## src/rtl/lag_pl_link_arbiter_pkg.sv

```systemverilog
// lag_pl_link_arbiter_pkg: shared widths, types and clog2 helper for the PL link arbiter
package lag_pl_link_arbiter_pkg;
  function automatic int clog2(input int v);
    int r;
    r = 0;
    while ((1 << r) < v) r++;
    return r;
  endfunction
  localparam int n = 4;
  localparam int flit_w = 32;
  localparam int credits = 3;
  localparam int id_w = clog2(n) < 1 ? 1 : clog2(n);
  localparam int cnt_w = clog2(credits + 1);
  typedef logic [flit_w-1:0] flit_t;
  typedef logic [id_w-1:0] pl_id_t;
  typedef logic [cnt_w-1:0] cnt_t;
endpackage

```

## src/rtl/lag_pl_link_arbiter_rr.sv

```systemverilog
// lag_rr_arbiter: round-robin one-hot grant over req (clk, rst, req in; grant, grant_id out), pointer moves to winner
module lag_rr_arbiter
  import lag_pl_link_arbiter_pkg::*;
(
  input  logic         clk,
  input  logic         rst,
  input  logic [n-1:0] req,
  output logic [n-1:0] grant,
  output pl_id_t       grant_id
);
  pl_id_t ptr;
  pl_id_t c;
  always_comb begin
    grant = '0;
    grant_id = ptr;
    c = ptr;
    for (int k = 1; k <= n; k++) begin
      c = pl_id_t'((int'(ptr) + k) % n);
      if (grant == '0 && req[c]) begin
        grant[c] = 1'b1;
        grant_id = c;
      end
    end
  end
  always_ff @(posedge clk)
    if (rst) ptr <= pl_id_t'(n - 1);
    else if (|req) ptr <= grant_id;
endmodule

```

## src/rtl/lag_pl_link_arbiter.sv

```systemverilog
// lag_pl_link_arbiter: credit-gated RR pop of PL FIFO heads onto the link (pl_empty/pl_head/credit_in in; pl_pop, out_valid/out_flit/out_pl_id, credit_err out)
module lag_pl_link_arbiter
  import lag_pl_link_arbiter_pkg::*;
(
  input  logic                clk,
  input  logic                rst,
  input  logic [n-1:0]        pl_empty,
  input  logic [n*flit_w-1:0] pl_head,
  output logic [n-1:0]        pl_pop,
  input  logic [n-1:0]        credit_in,
  output logic                out_valid,
  output flit_t               out_flit,
  output pl_id_t              out_pl_id,
  output logic                credit_err
);
  cnt_t cnt [n];
  logic [n-1:0] eligible, grant, ovf;
  pl_id_t grant_id;
  flit_t sel;
  always_comb begin
    eligible = '0;
    ovf = '0;
    sel = '0;
    for (int i = 0; i < n; i++) begin
      eligible[i] = !rst && !pl_empty[i] && cnt[i] != '0;
      ovf[i] = credit_in[i] && !grant[i] && cnt[i] == cnt_t'(credits);
      sel = sel | (pl_head[i*flit_w +: flit_w] & {flit_w{grant[i]}});
    end
  end
  lag_rr_arbiter u_rr (.clk(clk), .rst(rst), .req(eligible), .grant(grant), .grant_id(grant_id));
  assign pl_pop = grant;
  always_ff @(posedge clk)
    if (rst) begin
      for (int i = 0; i < n; i++) cnt[i] <= cnt_t'(credits);
      out_valid <= 1'b0;
      out_flit <= '0;
      out_pl_id <= '0;
      credit_err <= 1'b0;
    end else begin
      for (int i = 0; i < n; i++)
        if (!ovf[i]) cnt[i] <= cnt[i] - cnt_t'(grant[i]) + cnt_t'(credit_in[i]);
      out_valid <= |grant;
      if (|grant) begin
        out_flit <= sel;
        out_pl_id <= grant_id;
      end
      credit_err <= credit_err | (|ovf);
    end
endmodule

```

## config.mk

```make
export PLATFORM = asap7
export DESIGN_NAME = lag_pl_link_arbiter
export DESIGN_NICKNAME = d
export VERILOG_FILES = /design/src/rtl/lag_pl_link_arbiter_pkg.sv /design/src/rtl/lag_pl_link_arbiter_rr.sv /design/src/rtl/lag_pl_link_arbiter.sv
export SDC_FILE = /design/constraint.sdc
export NUM_CORES = 1
export LEC_CHECK = 0
export ABC_CLOCK_PERIOD_IN_PS = 410
export BUFFER_PORTS_ARGS = -buffer_cell BUFx2_ASAP7_75t_R
export CAP_MARGIN = 20
export CORE_MARGIN = 2
export CORE_UTILIZATION = 47
export CORNER = TC
export CTS_CLUSTER_DIAMETER = 5
export DETAILED_ROUTE_END_ITERATION = 10
export PLACE_DENSITY = 0.82
export SETUP_SLACK_MARGIN = 10.0
export SLEW_MARGIN = 15
export SYNTH_ARGS = -nofsm -noshare
export SYNTH_HDL_FRONTEND = slang
export SYNTH_SLANG_ARGS = --single-unit
```

## constraint.sdc

```tcl
# times in ps, capacitances in fF
create_clock -name clk -period 410 [get_ports clk]
set_input_delay 20.5 -clock clk [delete_from_list [all_inputs] [get_ports clk]]
set_output_delay 20.5 -clock clk [all_outputs]
set_load 10 [all_outputs]
```

==> flow_metrics.tcl, run 1 <==
set metrics [dict create \
    status "finished clean" \
    start_util_pct 49.3 \
    firstDrtPassIters 4 \
    rr_startpoint "cnt[1][0]$_SDFFCE_PN1P_" \
    grt_setup_unrepaired "no" \
    wl_mm 1.43 \
    remaining_drc_errors 0 \
    grtUsageTotal_pct 8.88 \
    hp-class "input port to flop" \
    numCtsBuffers 5 \
    ant_nets 0 \
    report.final.slew_viol_count 0 \
    critPathKind "flop to primary output" \
    vdd_drop_max_uv 2450 \
    fp.dieH_um 13.6 \
    hold_violations 0 \
    insertion_delay_ps 56 \
    rows 34 \
    cellPowerDensity_nw_per_um2 7630 \
    antenna_cells 0 \
    synth-main-ff-cell "DFFHQNx1" \
    overflow 0 \
    postLayoutCellArea_um2 61.3 \
    nNetsFinal 699 \
    crit_end "pl_pop[0]" \
    cp_data_required_time_ps 390 \
    setup_viol 0 \
    cp.arrival_ps 369 \
    ff2ff_setup_slack_ps 61 \
    hold_ws_ps 3.94 \
    clk_pin_slew_ps 43 \
    grt_pass1_vias 4027 \
    drt-vias-per-instance 7.00 \
    ff2ff_path_depth 7 \
    cp-end-kind "primary output" \
    synth_seq_cells 46 \
    vias 4403 \
    cts-root-buf "BUFx2" \
    syn_nets 473 \
    gp_congestion 0.543 \
    reg2reg_to "out_flit[18]$_SDFFE_PP0P_" \
    p_leak_nw 53.1 \
    cap_viol_max_count 0 \
    clock_skew_ps 5.90 \
    ys_top_cells_by_count "69 x OA21x2, 46 x DFFHQNx1, 45 x INVx1" \
    ioPinCount 178 \
    yosysTopAreaCell "DFFHQNx1" \
    crit_fanout 33 \
    worst_slew_pin_slew_ps 158 \
    final_util_pct 70.2 \
    drive_above_1_share_pct 68.6 \
    syn2layout_area_growth_pct 42.3 \
    crit_path_start "cnt[3][1]$_SDFFCE_PN1P_" \
    synthDistinctLibCells 33 \
    port_buffers 177 \
    ys.warnings.count 1 \
    dpl_cell_area_um2 55.3 \
    worstSetupStartpointType "flop" \
    fmax_ghz 2.57 \
    coreArea_um2 87.2 \
    avgSynthCellArea_um2 0.129 \
    ys_async_sr_fraction_pct 0 \
    seq_area_frac_synth_pct 31.2 \
    die_x_um 13.6 \
    dpl.hpwl_mm 1.04 \
    grt_pass1_wl_mm 2.09 \
    syn_inst 335 \
    grt_max_degree 36 \
    wire_per_inst_um 2.27 \
    fin_setup_tns_ps 0 \
    drtIter0Drc 77 \
    min_period_over_period_pct 95.0 \
    slew_headroom_pct 50.6 \
    clock_path_buffers 2 \
    fin_crit_ps 389 \
    synth_most_common_cell "OA21x2" \
    synth_area_leaders "DFFHQNx1 31%, OA21x2 16%, AO222x2 13%" \
    ctsHtreeMaxLevel 2 \
    synth_top_area_share_pct 31.2 \
    syn_area_um2 43.1 \
    cts.sinks 46 \
    cts_tree "built" \
    die-area_um2 184 \
]
power by group:
part	switching, mW	leakage, nW	internal, mW
combinational	0.123	41.5	0.100
clock	0.0432	1.13	0.0390
sequential	0.00689	10.4	0.155
layer usage:
metal / wire length, um / vias up / global-route usage (%)
M1: - / 1688 / -
M2: 450 / 2196 / 18.3
M3: 577 / 405 / 15.4
M4: 235 / 114 / 4.59
M5: 165 / 0 / 5.90
M6: 0 / 0 / 0
M7: 0 / - / 0
placed cells by master, fill, tap and decap left out, drive strengths merged, types with 2 or more instances in the layout:
cell    instances
OR2             4
AO222          32
AO21           42
OA211           5
OR3             7
AO211           2
XNOR2           4
AOI211          7
NAND2           4
AND3            5
NOR2            8
AOI21           3
BUF           256
OA21           69
OAI21           2
OR4             2
INV            49
AO221           5
AND2            5
DFFHQN         46
registers in the layout, summed over array words and instances, names as in the netlist:
register	cells
cnt	8
credit_err	1
out_flit	32
out_pl_id	2
out_valid	1
u_rr.ptr	2
kinds of logic after synthesis:
logic type / Yosys count / synth area share, %
flip-flops: 46 / 31.2
XOR/XNOR: 4 / 1.49
AND/OR/NAND/NOR: 37 / 7.82
AO/OA/AOI/OAI: 169 / 47.1
buffers and inverters: 79 / 12.4
critical path: stages (launching register included):
cell	delay [ps]
DFFHQNx1	76
AOI211x1	32
BUFx6f	28
OR2x2	23
AO221x1	57
INVx5	35
BUFx3	45
through the flow:
step / power, mW / cells / setup WS [ps]
3_3_place_gp: 0.377 / 555 / 60.4
4_1_cts: 0.463 / 599 / 11.1
6_report: 0.467 / 629 / 20.5
3_5_place_dp: 0.379 / 555 / 56.2
5_1_grt: 0.482 / 629 / 9.08
2_1_floorplan: 0.337 / 335 / 94.0
final cells by class:
| type | instances | area, um^2 |
|---|---|---|
| Clock buffer | 7 | 0.875 |
| Multi-Input combinational cell | 210 | 24.3 |
| Fill cell | 440 | 26.0 |
| Tap cell | 68 | 1.98 |
| Inverter | 49 | 2.29 |
| Sequential cell | 46 | 13.4 |
| Timing Repair Buffer | 249 | 18.4 |
what timing repair did:
item                                    4_1_cts  5_1_grt
setup buffers                                 2        5
endpoints found under the setup margin        2        3
pin swaps                                     2        2
hold buffers                                 35       25
gates resized for setup                       1        2
endpoints found under the hold margin        36       25
how the worst min path moves through the flow:
stage                     slack, ps  depth (start not counted)          from                        end
after floorplan                  32                          1  credit_in[0]    cnt[0][1]$_SDFFCE_PN1P_
after global placement           50                          2           rst  out_pl_id[1]$_SDFFE_PP0P_
after detailed placement         50                          2           rst  out_pl_id[1]$_SDFFE_PP0P_
after CTS                      0.02                          3  credit_in[2]    cnt[2][1]$_SDFFCE_PN1P_
after global routing         -0.004                          3   pl_head[33]   out_flit[1]$_SDFFE_PP0P_
final                             4                          3   pl_head[33]   out_flit[1]$_SDFFE_PP0P_
No activity file was read; power rests on OpenSTA's default activity.
==> run 2: changes to the inputs <==
--- a/config.mk
+++ b/config.mk
@@ -5,7 +5,7 @@
 export SDC_FILE = /design/constraint.sdc
 export NUM_CORES = 1
 export LEC_CHECK = 0
-export ABC_CLOCK_PERIOD_IN_PS = 410
+export ABC_CLOCK_PERIOD_IN_PS = 408
 export BUFFER_PORTS_ARGS = -buffer_cell BUFx2_ASAP7_75t_R
 export CAP_MARGIN = 20
 export CORE_MARGIN = 2
==> constraint.sdc (replaced) <==
# times in ps, capacitances in fF
create_clock -name clk -period 408 [get_ports clk]
set_input_delay 20.4 -clock clk [delete_from_list [all_inputs] [get_ports clk]]
set_output_delay 20.4 -clock clk [all_outputs]
set_load 10 [all_outputs]
==> run 2 against run 1 <==
Effect of this change: non-clock buffer count is 7 higher; cell count is 1.4% higher; global-route usage shrank 0.13 points; clock power is 12% lower; sequential share of layout area shrank 0.12 points; routed wire length is 1.1% higher; combinational power grew 2%; clock skew increased by 1.1 ps; sequential power about the same; largest cell class unchanged.
==> flow_metrics.tcl, run 2 (synthesized netlist as in run 1, its figures left out) <==
set metrics [dict create \
    grt_max_degree 36 \
    p_comb_share_pct 49.2 \
    report.final.slew_viol_count 0 \
    ioPinCount 178 \
    min_from "pl_head[89]" \
    vdd_drop_max_uv 2270 \
    firstDrtPassIters 4 \
    antenna_cells 0 \
    drt-vias-per-instance 6.98 \
    clock_path_buffers 2 \
    slew_headroom_pct 52.5 \
    switching_share_pct 38.3 \
    worst_slew_pin_slew_ps 152 \
    dpl.hpwl_mm 1.04 \
    syn2layout_area_growth_pct 43.3 \
    grtUsageTotal_pct 8.75 \
    setup_viol 0 \
    critPathKind "flop to primary output" \
    p_int_mw 0.285 \
    ff2ff_path_depth 8 \
    hp-class "input port to flop" \
    ff2ff_setup_slack_ps 39 \
    final_util_pct 70.7 \
    fin_setup_tns_ps 0 \
    cts-root-buf "BUFx2" \
    numCtsBuffers 5 \
    vias 4454 \
    largestRegisters "out_flit: 32 flops, cnt: 8 flops" \
    cts.sinks 46 \
    die_x_um 13.6 \
    power_mw 0.463 \
    wire_per_inst_um 2.26 \
    hold_path_depth 3 \
    wl_mm 1.45 \
    min_period_over_period_pct 95.4 \
    cts_tree "built" \
    nNetsFinal 707 \
    clock_skew_ps 7.05 \
    hold_violations 0 \
    rows 34 \
    regMostFlops "out_flit" \
    rr_startpoint "cnt[3][1]$_SDFFCE_PN1P_" \
    drive_above_1_share_pct 69.3 \
    remaining_drc_errors 0 \
    ctsHtreeMaxLevel 2 \
    min_delay_worst_endpoint "out_flit[25]$_SDFFE_PP0P_" \
    cp_data_required_time_ps 388 \
    p_leak_nw 53.6 \
    worstSetupStartpointType "flop" \
    clk_pin_slew_ps 47 \
    crit_fanout 33 \
    largest_register_ffs 32 \
    insertion_delay_ps 58 \
    drtIter0Drc 60 \
    p_switching_mw 0.177 \
    status "finished clean" \
    gp_congestion 0.543 \
    dpl_cell_area_um2 55.3 \
    postLayoutCellArea_um2 61.7 \
    cp.arrival_ps 369 \
    coreArea_um2 87.2 \
    die-area_um2 184 \
    layout_commonest_cell "BUFx2" \
    cp-end-kind "primary output" \
    fp.dieH_um 13.6 \
    reg2reg_to "out_flit[19]$_SDFFE_PP0P_" \
    ant_nets 0 \
    seq_power_share_pct 35.1 \
    cellPowerDensity_nw_per_um2 7500 \
    cap_viol_max_count 0 \
    fin_crit_ps 389 \
    overflow 0 \
    grt_setup_unrepaired "no" \
    clock_power_share_pct 15.7 \
    start_util_pct 49.3 \
    port_buffers 177 \
    grt_pass1_wl_mm 2.07 \
    fmax_ghz 2.57 \
    hold_ws_ps 3.47 \
    final_cell_mix "248 x BUFx2, 69 x OA21x2, 45 x INVx1, 43 x DFFHQNx1, 42 x AO21x1" \
    grt_pass1_vias 4007 \
]
==> run 2: stage by stage <==
stage / std cells / setup WS [ps]
after floorplan: 335 / 92.0
after global placement: 555 / 58.6
after detailed placement: 555 / 53.7
after CTS: 610 / 12.0
after global routing: 638 / 11.3
final: 638 / 18.7
==> run 2: worst max-delay path, cell delays in order, from the launching register on <==
cell and delay [ps]:
DFFHQNx1 79, AOI211x1 48, OR2x2 34, AO221x2 46, INVx4 27, BUFx2 55
==> run 2: worst max path at each step <==
stage                                 start                         to  slack, ps  depth (start not counted)
floorplan           cnt[1][0]$_SDFFCE_PN1P_  out_flit[20]$_SDFFE_PP0P_         92                          7
global placement    cnt[3][0]$_SDFFCE_PN1P_  out_flit[31]$_SDFFE_PP0P_         59                          6
detailed placement  cnt[3][0]$_SDFFCE_PN1P_  out_flit[31]$_SDFFE_PP0P_         54                          6
CTS                 cnt[2][0]$_SDFFCE_PN1P_                  pl_pop[0]         12                          5
global route        cnt[1][1]$_SDFFCE_PN1P_                  pl_pop[2]         11                          5
finish              cnt[1][1]$_SDFFCE_PN1P_                  pl_pop[2]         19                          5
==> run 2: layout make-up <==
cell class	count	area, um^2
timing repair buffer	256	18.9
multi-input combinational	210	24.3
clock inverter	1	0.102
clock buffer	7	0.642
fill	444	25.6
sequential	46	13.5
tap	68	1.98
inverter	49	2.29
timing repair inverter	1	0.0583
==> run 2: routing by layer <==
layer / wire length, um / GRT usage, %
M2: 456 / 18.5
M4: 227 / 4.17
M5: 151 / 5.30
M7: 0 / 0
M3: 609 / 15.4
M6: 0 / 0
==> run 2: what timing repair did <==
action / in CTS / in global routing
hold buffers: 45 / 21
gates cloned: 0 / 1
pin swaps: 2 / 2
gates resized for setup: 2 / 2
setup buffers: 2 / 6
endpoints found under the hold margin: 37 / 21
endpoints found under the setup margin: 3 / 3
==> run 2: power groups by stage <==
stage	sequential, mW	clock [mW]	combinational [mW]
final	0.163	0.0725	0.228
after global routing	0.164	0.0773	0.236
after CTS	0.163	0.0745	0.222
after detailed placement	0.169	0	0.212
after global placement	0.169	0	0.210
after floorplan	0.167	0	0.171
==> run 3: changes to the inputs <==
--- a/config.mk
+++ b/config.mk
@@ -5,15 +5,17 @@
 export SDC_FILE = /design/constraint.sdc
 export NUM_CORES = 1
 export LEC_CHECK = 0
+export ABC_AREA = 1
 export ABC_CLOCK_PERIOD_IN_PS = 408
 export BUFFER_PORTS_ARGS = -buffer_cell BUFx2_ASAP7_75t_R
 export CAP_MARGIN = 20
 export CORE_MARGIN = 2
-export CORE_UTILIZATION = 47
+export CORE_UTILIZATION = 50
 export CORNER = TC
 export CTS_CLUSTER_DIAMETER = 5
 export DETAILED_ROUTE_END_ITERATION = 10
-export PLACE_DENSITY = 0.82
+export HOLD_SLACK_MARGIN = 5.0
+export PLACE_DENSITY = 0.83
 export SETUP_SLACK_MARGIN = 10.0
 export SLEW_MARGIN = 15
 export SYNTH_ARGS = -nofsm -noshare
==> run 3 against run 2 <==
Effect of this change: the flow now finishes with violations (negative setup slack); clock-buffer cell count unchanged; clock skew up 1.3 ps; area after synthesis up 22%; register-to-register slack worse by 86 ps; global-route usage up 4.0 points; utilization up 22 points; sequential share of layout area down 7.6 points; clock power up 5.5%; highest routed layer is now M7; die area up 10%; sequential cell count unchanged.
==> flow_metrics.tcl, run 3 <==
set metrics [dict create \
    status "finished with violations" \
    failed_checks "negative setup slack" \
    grt_pass1_wl_mm 3.31 \
    crit_fanout 9 \
    worst_slew_pin_slew_ps 152 \
    ff2ff_path_depth 17 \
    cellPowerDensity_nw_per_um2 16000 \
    fmax_ghz 2.20 \
    die-area_um2 203 \
    wl_m2_um 784 \
    grt_setup_unrepaired "yes" \
    drt-vias-per-instance 7.64 \
    antenna_cells 0 \
    vias 7278 \
    cp_data_required_time_ps 388 \
    p_leak_nw 82.2 \
    clk_pin_slew_ps 51 \
    wl_m3_mm 1.38 \
    nNetsFinal 1015 \
    fin_crit_ps 455 \
    remaining_drc_errors 0 \
    yosysTopAreaCell "DFFHQNx1" \
    syn_inst 398 \
    seq_area_frac_synth_pct 25.5 \
    ff2ff_setup_slack_ps -46 \
    grt_pass1_vias 5604 \
    synth_most_common_cell "INVx1" \
    dpl.hpwl_mm 1.35 \
    critPathKind "flop to primary output" \
    start_util_pct 51.6 \
    syn2layout_area_growth_pct 78.9 \
    cts-root-buf "BUFx2" \
    slew_headroom_pct 52.5 \
    synthDistinctLibCells 31 \
    ant_nets 0 \
    path_buf_inv 4 \
    stdcell_count 952 \
    min_delay_worst_endpoint "out_flit[11]$_SDFFE_PP0P_" \
    die_x_um 14.3 \
    cp_common_cell "BUFx6f" \
    rr_startpoint "u_rr.ptr[0]$_SDFFE_PP1P_" \
    drive_above_1_share_pct 63.4 \
    cpPeakStageDelay_ps 78 \
    insertion_delay_ps 62 \
    gp_congestion 0.544 \
    cp-end-kind "primary output" \
    fin_ws_ps -47.3 \
    hold_violations 0 \
    regMostFlops "out_flit" \
    vdd_drop_max_uv 6710 \
    syn_area_um2 52.6 \
    port_buffers 177 \
    grt_max_degree 69 \
    cts.sinks 46 \
    power_mw 1.50 \
    wl_mm 2.95 \
    final_util_pct 92.3 \
    numCtsBuffers 5 \
    fp.dieH_um 14.3 \
    synth_top_area_share_pct 25.5 \
    n_fill_cell 212 \
    coreArea_um2 102 \
    syn_nets 536 \
    synth_area_leaders "DFFHQNx1 25%, AOI221x1 12%, AOI21x1 12%" \
    largest_register_ffs 32 \
    ioPinCount 178 \
    ys_top_cells_by_count "54 x INVx1, 53 x AOI21x1, 46 x DFFHQNx1" \
    worstSetupStartpointType "flop" \
    grtUsageTotal_pct 12.7 \
    clock_path_buffers 2 \
    fin_setup_tns_ps -1555 \
    path_delay_family "simple AND/OR/NAND/NOR gates" \
    cap_viol_max_count 0 \
    hp-class "input port to flop" \
    synth-main-ff-cell "DFFHQNx1" \
    drtIter0Drc 82 \
    clock_skew_ps 8.34 \
    ys_async_sr_fraction_pct 0 \
    firstDrtPassIters 4 \
    wl_m4_um 470 \
    largestRegisters "out_flit: 32 flops, cnt: 8 flops" \
    wire_per_inst_um 3.10 \
    final_cell_mix "439 x BUFx2, 53 x AOI21x1, 52 x INVx1, 45 x DFFHQNx1, 36 x AO21x1" \
    ctsHtreeMaxLevel 2 \
    hold_path_depth 4 \
    avgSynthCellArea_um2 0.132 \
    reg2reg_to "out_flit[18]$_SDFFE_PP0P_" \
    synth_seq_cells 46 \
    cp.arrival_ps 435 \
    dp_cells 658 \
    overflow 0 \
    path_cells "BUFx6f > BUFx6f > AOI21x1 > NOR2x1 > NAND2x1 > NAND2x2 > NOR2x2 > NAND3x1 > NAND2x2 > NOR2x2 > NAND3x2 > OAI21x1 > BUFx6f > BUFx12f" \
    min_period_over_period_pct 112 \
    setup_viol 45 \
    cts_tree "built" \
    ys.warnings.count 1 \
    layout_commonest_cell "BUFx2" \
    cp_slowest_cell "DFFHQNx2" \
    rows 37 \
    report.final.slew_viol_count 0 \
    min_from "pl_head[75]" \
]
-- run 3: cell types whose count changed after synthesis, moves of 9 or more --
cell	delta
AOI221x1	+31
OAI21x1	+10
NAND2x1	+19
AOI21x1	+50
INVx1	+9
NOR2x2	+9
AOI22x1	+32
AO222x2	-32
OA21x2	-67
NOR2x1	+12
-- run 3: logic make-up (layout without fill, tap and decap cells) --
family	count (synthesis)	in the layout	synth area share [%]
flip-flops	46	46	25.5
buffers and inverters	84	564	9.95
AND/OR/NAND/NOR	93	93	20.1
XOR/XNOR	7	7	2.16
AO/OA/AOI/OAI	168	168	42.3
-- run 3: per-stage QoR --
step           area (um^2)  setup WS [ps]  hold WS (ps)
6_report              94.1          -47.3          4.64
3_3_place_gp          69.1          -2.80          45.3
3_5_place_dp          69.1          -8.90          45.3
5_1_grt               94.1          -55.7          5.14
2_1_floorplan         53.0           6.34          26.6
4_1_cts               83.9          -20.2         -23.6
-- run 3: how the worst max path moves through the flow --
stage	from	end	slack, ps	depth (start not counted)
after floorplan	u_rr.ptr[0]$_SDFFE_PP1P_	out_flit[20]$_SDFFE_PP0P_	6	14
after global placement	u_rr.ptr[0]$_SDFFE_PP1P_	out_flit[10]$_SDFFE_PP0P_	-3	14
after detailed placement	u_rr.ptr[0]$_SDFFE_PP1P_	out_flit[10]$_SDFFE_PP0P_	-9	15
after CTS	u_rr.ptr[0]$_SDFFE_PP1P_	pl_pop[3]	-20	14
after global routing	u_rr.ptr[0]$_SDFFE_PP1P_	pl_pop[1]	-56	14
final	u_rr.ptr[0]$_SDFFE_PP1P_	pl_pop[1]	-47	14
-- run 3: tightest hold or removal path: cells and delay by family --
kind / cells / cell delay [ps]
buffers and inverters: 2 / 34
AO/OA/AOI/OAI: 2 / 33
-- run 3: layout make-up --
| cell class | count | area, um^2 | share of cell area [%] |
|---|---|---|---|
| Timing Repair inverter | 1 | 0.0875 | 0.0929 |
| Clock buffer | 7 | 0.642 | 0.681 |
| Multi-Input combinational cell | 268 | 34.6 | 36.8 |
| Clock inverter | 1 | 0.102 | 0.108 |
| Sequential cell | 46 | 13.4 | 14.3 |
| Timing Repair Buffer | 498 | 40.4 | 42.9 |
| Tap cell | 74 | 2.16 | 2.29 |
| Inverter | 57 | 2.65 | 2.82 |
-- run 3: where the power goes --
part	total [mW]	switching [mW]	internal, mW
combinational	1.18	0.697	0.483
sequential	0.247	0.0344	0.213
clock	0.0765	0.0497	0.0268
-- run 3: what timing repair did --
action / CTS / global route
cloned: 6 / 2
hold endpoints to repair: 37 / 32
pin swaps: 19 / 31
hold buffers: 139 / 121
gates resized for setup: 41 / 16
setup buffers: 16 / 3
endpoints found under the setup margin: 44 / 45
-- run 3: layer usage --
metal  share of wire (%)  GRT usage [%]
M2                    27           25.8
M3                    47           26.3
M4                    16           4.13
M5                    10           5.23
M6                  0.14              0
M7                 0.034          0.222
